$ cat config.mk
export PLATFORM = asap7
export DESIGN_NAME = onehot_pulse_decoder
export DESIGN_NICKNAME = d
export VERILOG_FILES = /design/src/rtl/onehot_pulse_decoder_pkg.sv /design/src/rtl/onehot_pulse_decoder_reencode.sv /design/src/rtl/onehot_pulse_decoder.sv
export SDC_FILE = /design/constraint.sdc
export NUM_CORES = 1
export LEC_CHECK = 0
export BUFFER_PORTS_ARGS = -buffer_cell BUFx2_ASAP7_75t_R
export CORE_MARGIN = 2
export CORE_UTILIZATION = 30
export CORNER = TC
export CTS_CLUSTER_SIZE = 28
export DETAILED_ROUTE_END_ITERATION = 8
export PLACE_DENSITY_LB_ADDON = 0.1
export SLEW_MARGIN = 20
export SYNTH_ARGS = -nofsm -noshare
export SYNTH_HDL_FRONTEND = slang
export SYNTH_SLANG_ARGS = --single-unit
$ cat constraint.sdc
# times in ps, capacitances in fF
create_clock -name clk -period 280 [get_ports clk]
set_clock_uncertainty 10 [all_clocks]
set_input_delay 14 -clock clk [delete_from_list [all_inputs] [get_ports clk]]
set_output_delay 14 -clock clk [all_outputs]
set_load 5 [all_outputs]
$ cat src/rtl/onehot_pulse_decoder_pkg.sv
// ----------------------------------------------------------------------------
// onehot_pulse_decoder_pkg
// Shared definitions for the one-hot pulse decoder:
//   - state_t        : decoder FSM states (S_IDLE, S_HOLD, S_GAP)
//   - ONEHOT_W/CODE_W: one-hot line count and encoded index width (8/3)
//   - CNT_W_DEF      : default hold-counter / pulse_count width
//   - pcount_sat()   : saturation value of a pulse_count of a given width
// ----------------------------------------------------------------------------
package onehot_pulse_decoder_pkg;

    localparam int ONEHOT_W  = 8;
    localparam int CODE_W    = 3;
    localparam int POP_W     = 4;   // popcount of 8 bits needs 0..8
    localparam int CNT_W_DEF = 8;

    typedef enum logic [1:0] {
        S_IDLE = 2'd0,
        S_HOLD = 2'd1,
        S_GAP  = 2'd2
    } state_t;

    // All-ones value for a counter of width w (w clamped to 32 bits).
    function automatic logic [31:0] pcount_sat(input int w);
        if (w >= 32) return '1;
        return (32'd1 << w) - 32'd1;
    endfunction

endpackage

$ cat src/rtl/onehot_pulse_decoder_reencode.sv
// ----------------------------------------------------------------------------
// onehot_reencode
// Combinational 8-to-3 priority re-encoder with popcount, used by the
// decoder's self-check. Highest set bit wins the index.
// Only compiled when PULSE_DECODER_CHECK_EN is defined, since it has no
// user in the default build.
// Ports:
//   i_vec [7:0]  vector to re-encode
//   o_idx [2:0]  index of the highest set bit (0 when i_vec == 0)
//   o_pop [3:0]  number of set bits in i_vec
// ----------------------------------------------------------------------------
`ifdef PULSE_DECODER_CHECK_EN
module onehot_reencode
    import onehot_pulse_decoder_pkg::*;
(
    input  logic [ONEHOT_W-1:0] i_vec,
    output logic [CODE_W-1:0]   o_idx,
    output logic [POP_W-1:0]    o_pop
);

    always_comb begin
        o_idx = '0;
        o_pop = '0;
        for (int i = 0; i < ONEHOT_W; i++) begin
            if (i_vec[i]) begin
                o_idx = CODE_W'(i);
                o_pop = o_pop + POP_W'(1);
            end
        end
    end

endmodule
`endif

$ cat src/rtl/onehot_pulse_decoder.sv
// ----------------------------------------------------------------------------
// onehot_pulse_decoder
// Sequential 3-to-8 decoder. Accepts one encoded index per valid/ready
// handshake and drives the matching one-hot line for HOLD_CYCLES cycles,
// followed by a one-cycle gap before the next transfer can be accepted.
// Optional self-check: define PULSE_DECODER_CHECK_EN to build the re-encoder
// checker driving err; otherwise err is tied to 0.
// Parameters:
//   HOLD_CYCLES  pulse length in cycles (1..255)
//   CNT_W        width of hold counter and pulse_count
// Ports:
//   clk, rst_n   clock, async active-low reset
//   in_valid     in_code/in_idle valid
//   in_ready     accept strobe, high only in S_IDLE out of reset
//   in_code[2:0] encoded index (Y2..Y0)
//   in_idle      encoder idle flag; transfer is consumed but ignored
//   out_onehot   one-hot pulse output
//   out_active   high while out_onehot != 0
//   pulse_count  saturating count of pulses issued
//   err          sticky self-check error
// ----------------------------------------------------------------------------
module onehot_pulse_decoder
    import onehot_pulse_decoder_pkg::*;
#(
    parameter int HOLD_CYCLES = 4,
    parameter int CNT_W       = CNT_W_DEF
) (
    input  logic                clk,
    input  logic                rst_n,
    input  logic                in_valid,
    output logic                in_ready,
    input  logic [CODE_W-1:0]   in_code,
    input  logic                in_idle,
    output logic [ONEHOT_W-1:0] out_onehot,
    output logic                out_active,
    output logic [CNT_W-1:0]    pulse_count,
    output logic                err
);

    localparam logic [CNT_W-1:0] W_SAT  = CNT_W'(pcount_sat(CNT_W));
    localparam logic [CNT_W-1:0] W_LOAD = CNT_W'(HOLD_CYCLES - 1);

    state_t                r_state;
    logic [CNT_W-1:0]      r_cnt;
    logic [ONEHOT_W-1:0]   r_onehot;
    logic                  r_active;
    logic [CNT_W-1:0]      r_pcount;

    // in_ready is the only combinational output; gating with rst_n keeps it
    // low for the whole reset assertion.
    assign in_ready    = rst_n && (r_state == S_IDLE);
    assign out_onehot  = r_onehot;
    assign out_active  = r_active;
    assign pulse_count = r_pcount;

    always_ff @(posedge clk or negedge rst_n) begin
        if (!rst_n) begin
            r_state  <= S_IDLE;
            r_cnt    <= '0;
            r_onehot <= '0;
            r_active <= 1'b0;
            r_pcount <= '0;
        end else begin
            case (r_state)
                S_IDLE: begin
                    // Idle-flagged transfers are consumed with no effect.
                    if (in_valid && !in_idle) begin
                        r_onehot <= ONEHOT_W'(1) << in_code;
                        r_active <= 1'b1;
                        r_cnt    <= W_LOAD;
                        if (r_pcount != W_SAT)
                            r_pcount <= r_pcount + CNT_W'(1);
                        r_state  <= S_HOLD;
                    end
                end
                S_HOLD: begin
                    // Loaded with HOLD_CYCLES-1 so the line is high for
                    // exactly HOLD_CYCLES cycles including the load cycle.
                    if (r_cnt != '0) begin
                        r_cnt <= r_cnt - CNT_W'(1);
                    end else begin
                        r_onehot <= '0;
                        r_active <= 1'b0;
                        r_state  <= S_GAP;
                    end
                end
                S_GAP: begin
                    r_state <= S_IDLE;
                end
                default: begin
                    r_state <= S_IDLE;
                end
            endcase
        end
    end

`ifdef PULSE_DECODER_CHECK_EN
    logic [CODE_W-1:0] r_code;
    logic              r_err;
    logic [CODE_W-1:0] w_idx;
    logic [POP_W-1:0]  w_pop;

    onehot_reencode u_reencode (
        .i_vec (r_onehot),
        .o_idx (w_idx),
        .o_pop (w_pop)
    );

    always_ff @(posedge clk or negedge rst_n) begin
        if (!rst_n) begin
            r_code <= '0;
            r_err  <= 1'b0;
        end else begin
            if (r_state == S_IDLE && in_valid && !in_idle)
                r_code <= in_code;
            // Sticky: once a bad pulse is seen only reset clears it.
            if (r_active && ((w_pop != POP_W'(1)) || (w_idx != r_code)))
                r_err <= 1'b1;
        end
    end

    assign err = r_err;
`else
    assign err = 1'b0;
`endif

endmodule
==> results of run 1 <==
layer usage:
metal / routed length, um / vias to the layer above
M6: 0 / 0
M1: - / 550
M2: 154 / 786
M3: 198 / 60
M7: 0 / -
M4: 31 / 15
M5: 13 / 0
cell families (layout without fill, tap and decap cells):
kind of cell,count (synthesis),count (layout),share of synthesized area [%]
AND/OR/NAND/NOR,34,34,18.0
other,2,28,0.460
AO/OA/AOI/OAI,27,27,17.2
buffers and inverters,30,82,7.82
flip-flops,27,27,53.8
XOR/XNOR,3,3,2.76
sequential cells by signal (all words and copies together), names as in the netlist:
register and flops:
out_onehot 8, pulse_count 8, r_cnt 8, r_state 2, out_active 1
through the flow:
step | utilization, % | power, W | cells
2_1_floorplan | - | 0.000399 | 149
3_3_place_gp | 41.1 | 0.000482 | 240
3_5_place_dp | 41.1 | 0.000482 | 240
4_1_cts | 43.2 | 0.000537 | 257
5_1_grt | 43.2 | 0.000556 | 257
6_report | 43.2 | 0.000532 | 257
worst max-delay path by stage:
stage / endpoint / slack, ps / cells past startpoint
after floorplan: pulse_count[5] / 19 / 4
after global placement: pulse_count[5] / 27 / 4
after detailed placement: pulse_count[5] / 24 / 4
after CTS: out_onehot[3] / 8 / 5
after global routing: out_onehot[3] / 2 / 5
final: out_onehot[6] / 8 / 5
power by group:
part	internal [W]	switching (W)
registers	0.000163	0.0000296
logic	0.000129	0.000160
clock network	0.0000131	0.0000371
total	0.000306	0.000226
critical path, delay by kind of cell (launching register included):
kind                   cells  cell delay, ps
buffers and inverters      2              52
flip-flops                 1              88
AND/OR/NAND/NOR            1              44
AO/OA/AOI/OAI              2              64
layout make-up:
cell class              instances  area, sq um
flip-flops and latches         27         10.2
repair buffers                 51         3.98
tie cells                      28         1.22
clock inverters                 1       0.0875
fillers                       328         33.8
clock buffers                   3        0.219
inverters                      27         1.18
well taps                      56         1.63
multi-input cells              64         7.22
cell usage in the layout, fill, tap and decap left out:
cell                     count
AOI22x1_ASAP7_75t_R          1
XNOR2x1_ASAP7_75t_R          3
NAND2x1_ASAP7_75t_R          1
BUFx6f_ASAP7_75t_R           1
OA21x2_ASAP7_75t_R           3
BUFx2_ASAP7_75t_R           40
BUFx3_ASAP7_75t_R           13
DFFASRHQNx1_ASAP7_75t_R     27
AND2x2_ASAP7_75t_R           4
OR3x1_ASAP7_75t_R            3
OR2x6_ASAP7_75t_R            1
OAI21x1_ASAP7_75t_R          3
AO21x2_ASAP7_75t_R           1
AO21x1_ASAP7_75t_R           3
OR2x2_ASAP7_75t_R            1
TIELOx1_ASAP7_75t_R          1
AND4x1_ASAP7_75t_R           7
NOR2x1_ASAP7_75t_R           4
AND3x2_ASAP7_75t_R           2
OR5x1_ASAP7_75t_R            1
TIEHIx1_ASAP7_75t_R         27
INVx4_ASAP7_75t_R            1
AOI21x1_ASAP7_75t_R          4
INVx1_ASAP7_75t_R           27
OR4x1_ASAP7_75t_R            5
NAND3x1_ASAP7_75t_R          1
AOI211x1_ASAP7_75t_R         4
AND5x1_ASAP7_75t_R           2
AND3x1_ASAP7_75t_R           2
AO32x1_ASAP7_75t_R           8
==> metrics, run 1 <==
fraction of registers with async set or reset after synthesis=100%; most used flip-flop cell after synthesis=DFFASRHQNx1_ASAP7_75t_R; worst reg-to-reg setup slack=just over 8 ps; post-synthesis sequential area ratio=a little over half; top-level port count=26; number of H-tree levels=1; critical path startpoint category=register; final hold vios=1; Resized Gates After CTS=0; clock latency on the worst-skew pair=~53 ps; violations in the final reports=negative hold slack; Reg-to-Reg Start=r_state[0]; growth of design area from synthesis to finish=35.5%; total inserted antenna cells=0; critical path class=register to register; final weighted congestion of routability-driven global placement=approximately 0.52; minimum setup slack after placement=24.5 ps; post-cts hold buffer count=13; count of nets left with antenna violations after detail routing=0; standard cell area after detailed placement=24.5 sq um; number of placement rows=28; maximum number of pins on one net before global-route repair=28; post-synthesis sequential element count=27; Total Routing Usage GR=roughly 3.6%; most used standard cells in the synthesized netlist=DFFASRHQNx1_ASAP7_75t_R, INVx1_ASAP7_75t_R, AO32x1_ASAP7_75t_R, AND4x1_ASAP7_75t_R, OR4x1_ASAP7_75t_R; final design instance area without fill=around 26 sq um; run status=finished, violations left; via count of the routed design=roughly 1400; mapped cell area=19.0 sq um; M3 Track Usage GR=under 10%; number of violations of the max-capacitance limit=0; area share of the largest cell type after synthesis=a little over half; initial DRC count=31; 1st-pass router iterations=3; Synthesis Warnings=1; leakage dissipation=17.2 nW; ratio of final minimum period to clock period=a little over nine tenths; cells traversed along the worst timing path=AND4x1 -> BUFx6f -> AOI21x1 -> AO32x1 -> BUFx2; Setup TNS Final=0 ps; PnR worst setup slack=between 8 and 9 ps; wire length of the first global-routing pass=roughly 660 um; top cells by area in the synthesized netlist=DFFASRHQNx1_ASAP7_75t_R, INVx1_ASAP7_75t_R, AO32x1_ASAP7_75t_R, AND4x1_ASAP7_75t_R, AOI211x1_ASAP7_75t_R; wire length reported by the detailed router=~400 um; terminus of the critical flop-to-flop path=out_onehot[6]; startpoint of the most critical setup path=r_state[0]; pin slew with the least headroom to its limit=about 83 ps; buffers added on ports=24; number of endpoints failing setup at the final stage=0; placeable core region=59.6 sq um; die width=roughly 12 um; cell type with the highest aggregate area in the netlist=DFFASRHQNx1_ASAP7_75t_R; power density over the cells=20600 mW/mm^2; number of sinks handled by clock tree synthesis=27; net count of the finished layout=~210; critical path's slowest cell=DFFASRHQNx1_ASAP7_75t_R; Clk Tree Root Cell=BUFx2_ASAP7_75t_R; remaining design rule violation count=0; DIE AREA=approximately 140 sq um; FMAX=between 3000 and 4000 MHz; M2 demand-to-capacity share in global routing=under 10%; count of pins over their slew limit=0; layer with the highest usage after global routing=M2; half-perimeter wire length after placement=about 310 um; clock-pin slew of the registers on the worst-case setup and hold paths=51 ps; endpoint arrival time on the critical path=between 300 and 400 ps; number of global-route vias before repair=1363; Post-Syn Instances=between 100 and 150; average vias per placed instance=~5.5; time the worst path needs with I/O delays and setup=about 270 ps; required time at the endpoint of the critical path=slightly above 300 ps; crit-path max FO=9; IR drop worst, VDD=around 0.0036 V; slew margin rel.=roughly 74%; unrepaired setup endpoints after global routing=no; vertical die dimension=approximately 12 um; M4 layer usage reported by global route=1.37%; clock tree from TritonCTS=built; Yosys cell types=29; largest buffer count on any clock path=2; Worst Reg2Reg Path Length in Cells=5; share of layout cells above drive strength 1=33.3%; CP Capture Type=register; Worst path max stage delay=around 90 ps; post-synthesis area per instance=~0.15 sq um; grt total ovfl=0; worst hold margin=-0.00244 ps; initial core utilization=a little under a third; setup bufs post-CTS=0; detailed-route wire length per cell=around 1.5 um; Hold Path Class=primary input to async pin; clock buffers created by TritonCTS=3
Power figures use the tool's default switching activity.
==> inputs of run 2 (changes only) <==
Settings changed: MAX_ROUTING_LAYER set to M5, PLACE_DENSITY_LB_ADDON 0.1 to 0.08.
==> run 2 against run 1 <==
  * The flow now finishes without violations
  * Wire length grew 0.25%
  * Final cell count shrank 0.39%
  * Clock power grew 2%
  * Critical path depth shrank 1
  * Register-to-register slack gained 6 ps
  * Flip-flop and latch count is the same
  * Worst hold slack gained 2.8 ps
  * Power shrank 1.0%
  * Critical endpoint is now out_onehot[3]
  * Largest power group unchanged
  * Highest routed layer unchanged
==> metrics, run 2 (synthesis gave the netlist of run 1 again) <==
endpoint arrival time on the critical path=296 ps (-6 ps); vertical die dimension=12.0 um (unchanged); initial DRC count=35 (+13%); critical path's slowest cell=DFFASRHQNx1_ASAP7_75t_R; Clk Tree Root Cell=BUFx2_ASAP7_75t_R; IR drop worst, VDD=0.00298 V (-17%); Filler Cell Count=324 (-1.2%); PnR worst setup slack=14.7 ps (+6.39 ps); setup bufs post-CTS=0 (unchanged); count of nets left with antenna violations after detail routing=0 (unchanged); net count of the finished layout=208 (-0.48%); clock-pin slew of the registers on the worst-case setup and hold paths=52 ps (about the same); maximum number of pins on one net before global-route repair=28 (unchanged); number of sinks handled by clock tree synthesis=27 (unchanged); leakage dissipation=17.0 nW (-1.2%); minimum setup slack after placement=13.1 ps (-11.4 ps); share of layout cells above drive strength 1=33.0% (-0.33 points); average vias per placed instance=5.44 (-0.89%); via count of the routed design=1393 (-1.3%); clock tree from TritonCTS=built; most frequent standard cell in the layout excluding fill and tap cells=BUFx2_ASAP7_75t_R; cells traversed along the worst timing path=AND4x1 -> AND2x2 -> AO32x1 -> BUFx2; commonest cells after routing, fill and taps aside=BUFx2_ASAP7_75t_R, INVx1_ASAP7_75t_R, DFFASRHQNx1_ASAP7_75t_R, TIEHIx1_ASAP7_75t_R, BUFx3_ASAP7_75t_R; pin slew with the least headroom to its limit=87.7 ps (+4.26 ps); number of global-route vias before repair=1351 (-0.88%); clock latency on the worst-skew pair=55 ps (+2 ps); ratio of final minimum period to clock period=94.8% (-2.3 points); die width=12.0 um (unchanged); number of endpoints failing setup at the final stage=0 (unchanged); largest buffer count on any clock path=2 (unchanged); Hold Path Class=primary input to register; FMAX=3770 MHz (+2.4%); buffers added on ports=24 (unchanged); crit-path max FO=10 (+1); total inserted antenna cells=0 (unchanged); 1st-pass router iterations=2 (-1); DIE AREA=143 sq um (unchanged); final hold vios=0 (-1); family with the most delay on the worst path=simple AND/OR/NAND/NOR gates; final weighted congestion of routability-driven global placement=0.604 (+15%); half-perimeter wire length after placement=310 um (+0.26%); critical path class=register to register; HP Start=in_code[2]; wire length reported by the detailed router=398 um (+0.25%); unrepaired setup endpoints after global routing=no; critical path startpoint category=register; placeable core region=59.6 sq um (unchanged); slew margin rel.=72.6% (-1.3 points); growth of design area from synthesis to finish=34.7%; power density over the cells=20500 mW/mm^2 (-0.45%); grt total ovfl=0 (unchanged); CP Capture Type=register; number of violations of the max-capacitance limit=0 (unchanged); count of pins over their slew limit=0 (unchanged); Worst Path Buf+Inv=1 (-1); run status=finished, final reports clean; Reg-to-Reg Start=r_state[0]; Setup TNS Final=0 ps (unchanged); detailed-route wire length per cell=1.55 um (+0.64%); time the worst path needs with I/O delays and setup=265 ps (-6.39 ps); initial core utilization=31.9% (unchanged); Total Routing Usage GR=4.67% (+1.1 points); remaining design rule violation count=0 (unchanged); number of H-tree levels=1 (unchanged); wire length of the first global-routing pass=656 um (-0.15%); number of placement rows=28 (unchanged); required time at the endpoint of the critical path=310 ps (about the same); clock buffers created by TritonCTS=3 (unchanged); top-level port count=26 (unchanged); Worst path max stage delay=85 ps (-3 ps); startpoint of the most critical setup path=r_state[0]
[run 2: worst paths after layout]
| check | to | slack (ps) | cells past startpoint |
|---|---|---|---|
| min | out_onehot[5] | 3 | 4 |
| max in group asynchronous | r_cnt[3] | 216 | 5 |
| min reg2reg | out_active | 44 | 1 |
| max | out_onehot[3] | 15 | 4 |
| max reg2reg | out_onehot[3] | 15 | 4 |
| min in group asynchronous | out_onehot[0] | 13 | 5 |
[run 2: metrics by stage]
| stage | instances | util, % | hold slack [ps] | total power [W] | area, sq um |
|---|---|---|---|---|---|
| 5_1_grt | 256 | 43.0 | 2.42 | 0.000550 | 25.6 |
| 2_1_floorplan | 149 | - | -17.2 | 0.000399 | 20.2 |
| 6_report | 256 | 43.0 | 2.81 | 0.000527 | 25.6 |
| 3_5_place_dp | 239 | 40.9 | 36.8 | 0.000477 | 24.4 |
| 3_3_place_gp | 239 | 40.9 | 36.0 | 0.000476 | 24.4 |
| 4_1_cts | 255 | 42.9 | 0.456 | 0.000532 | 25.6 |
[run 2: final cells by class]
type                            instances  area [sq um]  share of cell area (%)
Clock buffer                            3         0.219                   0.853
Multi-Input combinational cell         64          7.22                    28.2
Timing Repair Buffer                   50          3.83                    15.0
Tie cell                               28          1.22                    4.78
Sequential cell                        27          10.2                    39.9
Tap cell                               56          1.63                    6.37
Clock inverter                          1        0.0875                   0.341
Inverter                               27          1.18                    4.61
[run 2: where the power goes]
part | switching (W) | total, W | internal, W
registers | 0.0000293 | 0.000193 | 0.000163
clock network | 0.0000378 | 0.0000509 | 0.0000131
logic | 0.000159 | 0.000283 | 0.000124
total | 0.000226 | 0.000527 | 0.000301
[run 2: tightest hold or removal path, stage by stage]
cell,delay (ps)
BUFx2_ASAP7_75t_R,15
BUFx2_ASAP7_75t_R,17
BUFx2_ASAP7_75t_R,21
AO32x1_ASAP7_75t_R,25
[run 2: layer usage]
metal  share of wire [%]  vias up  track usage [%]  wire length, um
M7                     0        -                -                0
M6                     0        0                -                0
M5                   3.5        0             1.03               14
M4                   6.3       14             1.54               25
M3                    48       40             7.02              193
M2                    41      792             7.86              165
M1                     -      547                -                -
[run 2: timing repair]
action	in CTS	in global routing
gates resized for setup	0	0
hold buffers	12	1
setup endpoints to repair	0	0
hold endpoints to repair	36	3
==> inputs of run 3 (changes only) <==
Settings changed: BUFFER_PORTS_ARGS -buffer_cell BUFx2_ASAP7_75t_R to not set, DONT_BUFFER_PORTS set to 1.
==> run 3 against run 2 <==
  * Flip-flop and latch count did not move
  * Worst setup slack got worse by 7.6 ps
  * Sequential share of layout area rose by 2.1 points
  * Highest routed layer unchanged
  * Count of clock-buffer cells in the layout rose by 1
  * Largest power group unchanged
  * Maximum frequency fell by 2.8%
  * Sequential power barely moved
  * Combinational power fell by 6%
==> metrics, run 3 (synthesis gave the netlist of run 1 again) <==
pin slew with the least headroom to its limit=118 ps (+30.2 ps); power density over the cells=20800 mW/mm^2 (+1.5%); share of total power in combinational logic=52.3% (-1.4 points); Hold Path Class=primary input to register; time the worst path needs with I/O delays and setup=273 ps (+7.57 ps); run status=finished, final reports clean; FMAX=3660 MHz (-2.8%); growth of design area from synthesis to finish=28.1%; CP Capture Type=register; Flop pwr share=38.0% (+1.4 points); average vias per placed instance=5.83 (+7.1%); final design instance area without fill=24.4 sq um (-4.9%); slew margin rel.=63.2% (-9.4 points); clock buffers created by TritonCTS=3 (unchanged); clock latency on the worst-skew pair=52 ps (-3 ps); WL M2=168 um (+1.8%); buffers added on ports=0 (-100%); commonest cells after routing, fill and taps aside=INVx1_ASAP7_75t_R, DFFASRHQNx1_ASAP7_75t_R, TIEHIx1_ASAP7_75t_R, BUFx2_ASAP7_75t_R, BUFx3_ASAP7_75t_R; critical path startpoint category=register; leakage dissipation=15.1 nW (-11%); largest buffer count on any clock path=2 (unchanged); remaining design rule violation count=0 (unchanged); Min-Delay Path Depth=4 (unchanged); top-level port count=26 (unchanged); critical path's slowest cell=DFFASRHQNx1_ASAP7_75t_R; switching power of the nets=0.000220 W (-2.8%); clock network fraction of design power=9.7% (about the same); cells traversed along the worst timing path=AND4x1 -> AOI211x1 -> BUFx3 -> AOI211x1 -> OR2x2; ratio of final minimum period to clock period=97.5% (+2.7 points); HP Start=in_code[0]; net count of the finished layout=191 (-8.2%); initial DRC count=34 (-2.9%); wire length reported by the detailed router=428 um (+7.5%); Resized Gates After CTS=0 (unchanged); via count of the routed design=1393 (unchanged); Clk Tree Root Cell=BUFx2_ASAP7_75t_R; final hold vios=0 (unchanged); count of nets left with antenna violations after detail routing=0 (unchanged); terminus of the critical flop-to-flop path=r_cnt[4]; internal cell power=0.000288 W (-4.1%); detailed-route wire length per cell=1.79 um (+15%); grt total ovfl=0 (unchanged); Reg-to-Reg Start=r_cnt[2]; maximum number of pins on one net before global-route repair=28 (unchanged); endpoint arrival time on the critical path=306 ps (+10 ps); standard cell area after detailed placement=22.5 sq um (-7.9%); initial core utilization=31.9% (unchanged); startpoint of the most critical setup path=r_cnt[2]; vertical die dimension=12.0 um (unchanged); crit-path max FO=6 (-4); number of global-route vias before repair=1308 (-3.2%); number of H-tree levels=1 (unchanged); number of violations of the max-capacitance limit=0 (unchanged); number of sinks handled by clock tree synthesis=27 (unchanged); worst reg-to-reg setup slack=7 ps (-8 ps); wire length of the first global-routing pass=680 um (+3.7%); half-perimeter wire length after placement=301 um (-2.8%); critical path class=register to register; clock-pin slew of the registers on the worst-case setup and hold paths=46 ps (-6 ps); Worst Reg2Reg Path Length in Cells=5 (+1); Total Routing Usage GR=4.96% (+0.29 points); total inserted antenna cells=0 (unchanged); placeable core region=59.6 sq um (unchanged); final weighted congestion of routability-driven global placement=0.584 (-3.3%); family with the most delay on the worst path=flip-flops; die width=12.0 um (unchanged); IR drop worst, VDD=0.00310 V (+4.0%); routed wl M3=205 um (+6.2%); Worst path max stage delay=78 ps (-8 ps); post-layout power=0.000508 W (-3.5%); most frequent cell on the critical path=AOI211x1_ASAP7_75t_R; top routing layer used=M5; Filler Cell Count=327 (+0.93%); share of layout cells above drive strength 1=26.8% (-6.2 points); number of endpoints failing setup at the final stage=0 (unchanged); switching part of the total=43.3% (+0.33 points); clock tree from TritonCTS=built; Hold Path End=out_onehot[2]; 1st-pass router iterations=4 (+2); worst hold margin=2.10 ps (-0.707 ps); required time at the endpoint of the critical path=313 ps (+2 ps); M4 wire len=40 um (+60%); DIE AREA=143 sq um (unchanged); count of pins over their slew limit=0 (unchanged); number of placement rows=28 (unchanged); Worst Path Buf+Inv=1 (unchanged)
## run 3: cell types whose count changed in the layout (fill, tap and decap cells not counted), sizes merged
cell	delta
BUF	-16
INV	-1
## run 3: layout make-up
| class | count | area [sq um] | area share [%] |
|---|---|---|---|
| Tie cell | 28 | 1.22 | 5.02 |
| Inverter | 27 | 1.18 | 4.84 |
| Multi-Input combinational cell | 64 | 7.22 | 29.6 |
| Tap cell | 56 | 1.63 | 6.70 |
| Clock buffer | 4 | 0.292 | 1.20 |
| Timing Repair Buffer | 33 | 2.60 | 10.6 |
| Sequential cell | 27 | 10.2 | 42.0 |
## run 3: metrics by stage
| stage | TNS (ps) | utilization [%] | instances | worst slack (ps) |
|---|---|---|---|---|
| 2_1_floorplan | 0 | - | 149 | 19.0 |
| 3_3_place_gp | 0 | 37.7 | 213 | 15.3 |
| 3_5_place_dp | 0 | 37.7 | 213 | 11.2 |
| 4_1_cts | 0 | 40.6 | 237 | 6.16 |
| 5_1_grt | -0.712 | 40.9 | 239 | -0.712 |
| 6_report | 0 | 40.9 | 239 | 7.09 |
## run 3: per-layer routing
metal,up-vias,GRT usage (%)
M1,514,-
M3,68,7.42
M4,17,1.89
M6,0,-
M7,-,-
M5,0,1.03
M2,794,8.25
## run 3: power groups by stage
stage,logic (W),clock network (W),registers (W)
3_3_place_gp,0.000247,0,0.000197
6_report,0.000266,0.0000493,0.000193
5_1_grt,0.000280,0.0000541,0.000197
3_5_place_dp,0.000247,0,0.000198
2_1_floorplan,0.000195,0,0.000205
4_1_cts,0.000261,0.0000505,0.000194
## run 3: tightest hold or removal path: cells and delay by family
| kind | cells | cell delay (ps) |
|---|---|---|
| buffers and inverters | 3 | 47 |
| AOI/OAI and AO/OA | 1 | 25 |
## run 3: repair_timing
action                                  4_1_cts  5_1_grt
hold buffers                                 20        0
hold endpoints to repair                     41        0
endpoints found under the setup margin        0        1
setup buffers                                 0        2
## run 3: worst max path at each step
stage	depth (start not counted)	to
global placement	4	r_cnt[3]
detailed placement	4	r_cnt[3]
floorplan	4	pulse_count[5]
CTS	4	r_cnt[3]
global route	5	r_cnt[4]
finish	5	r_cnt[4]
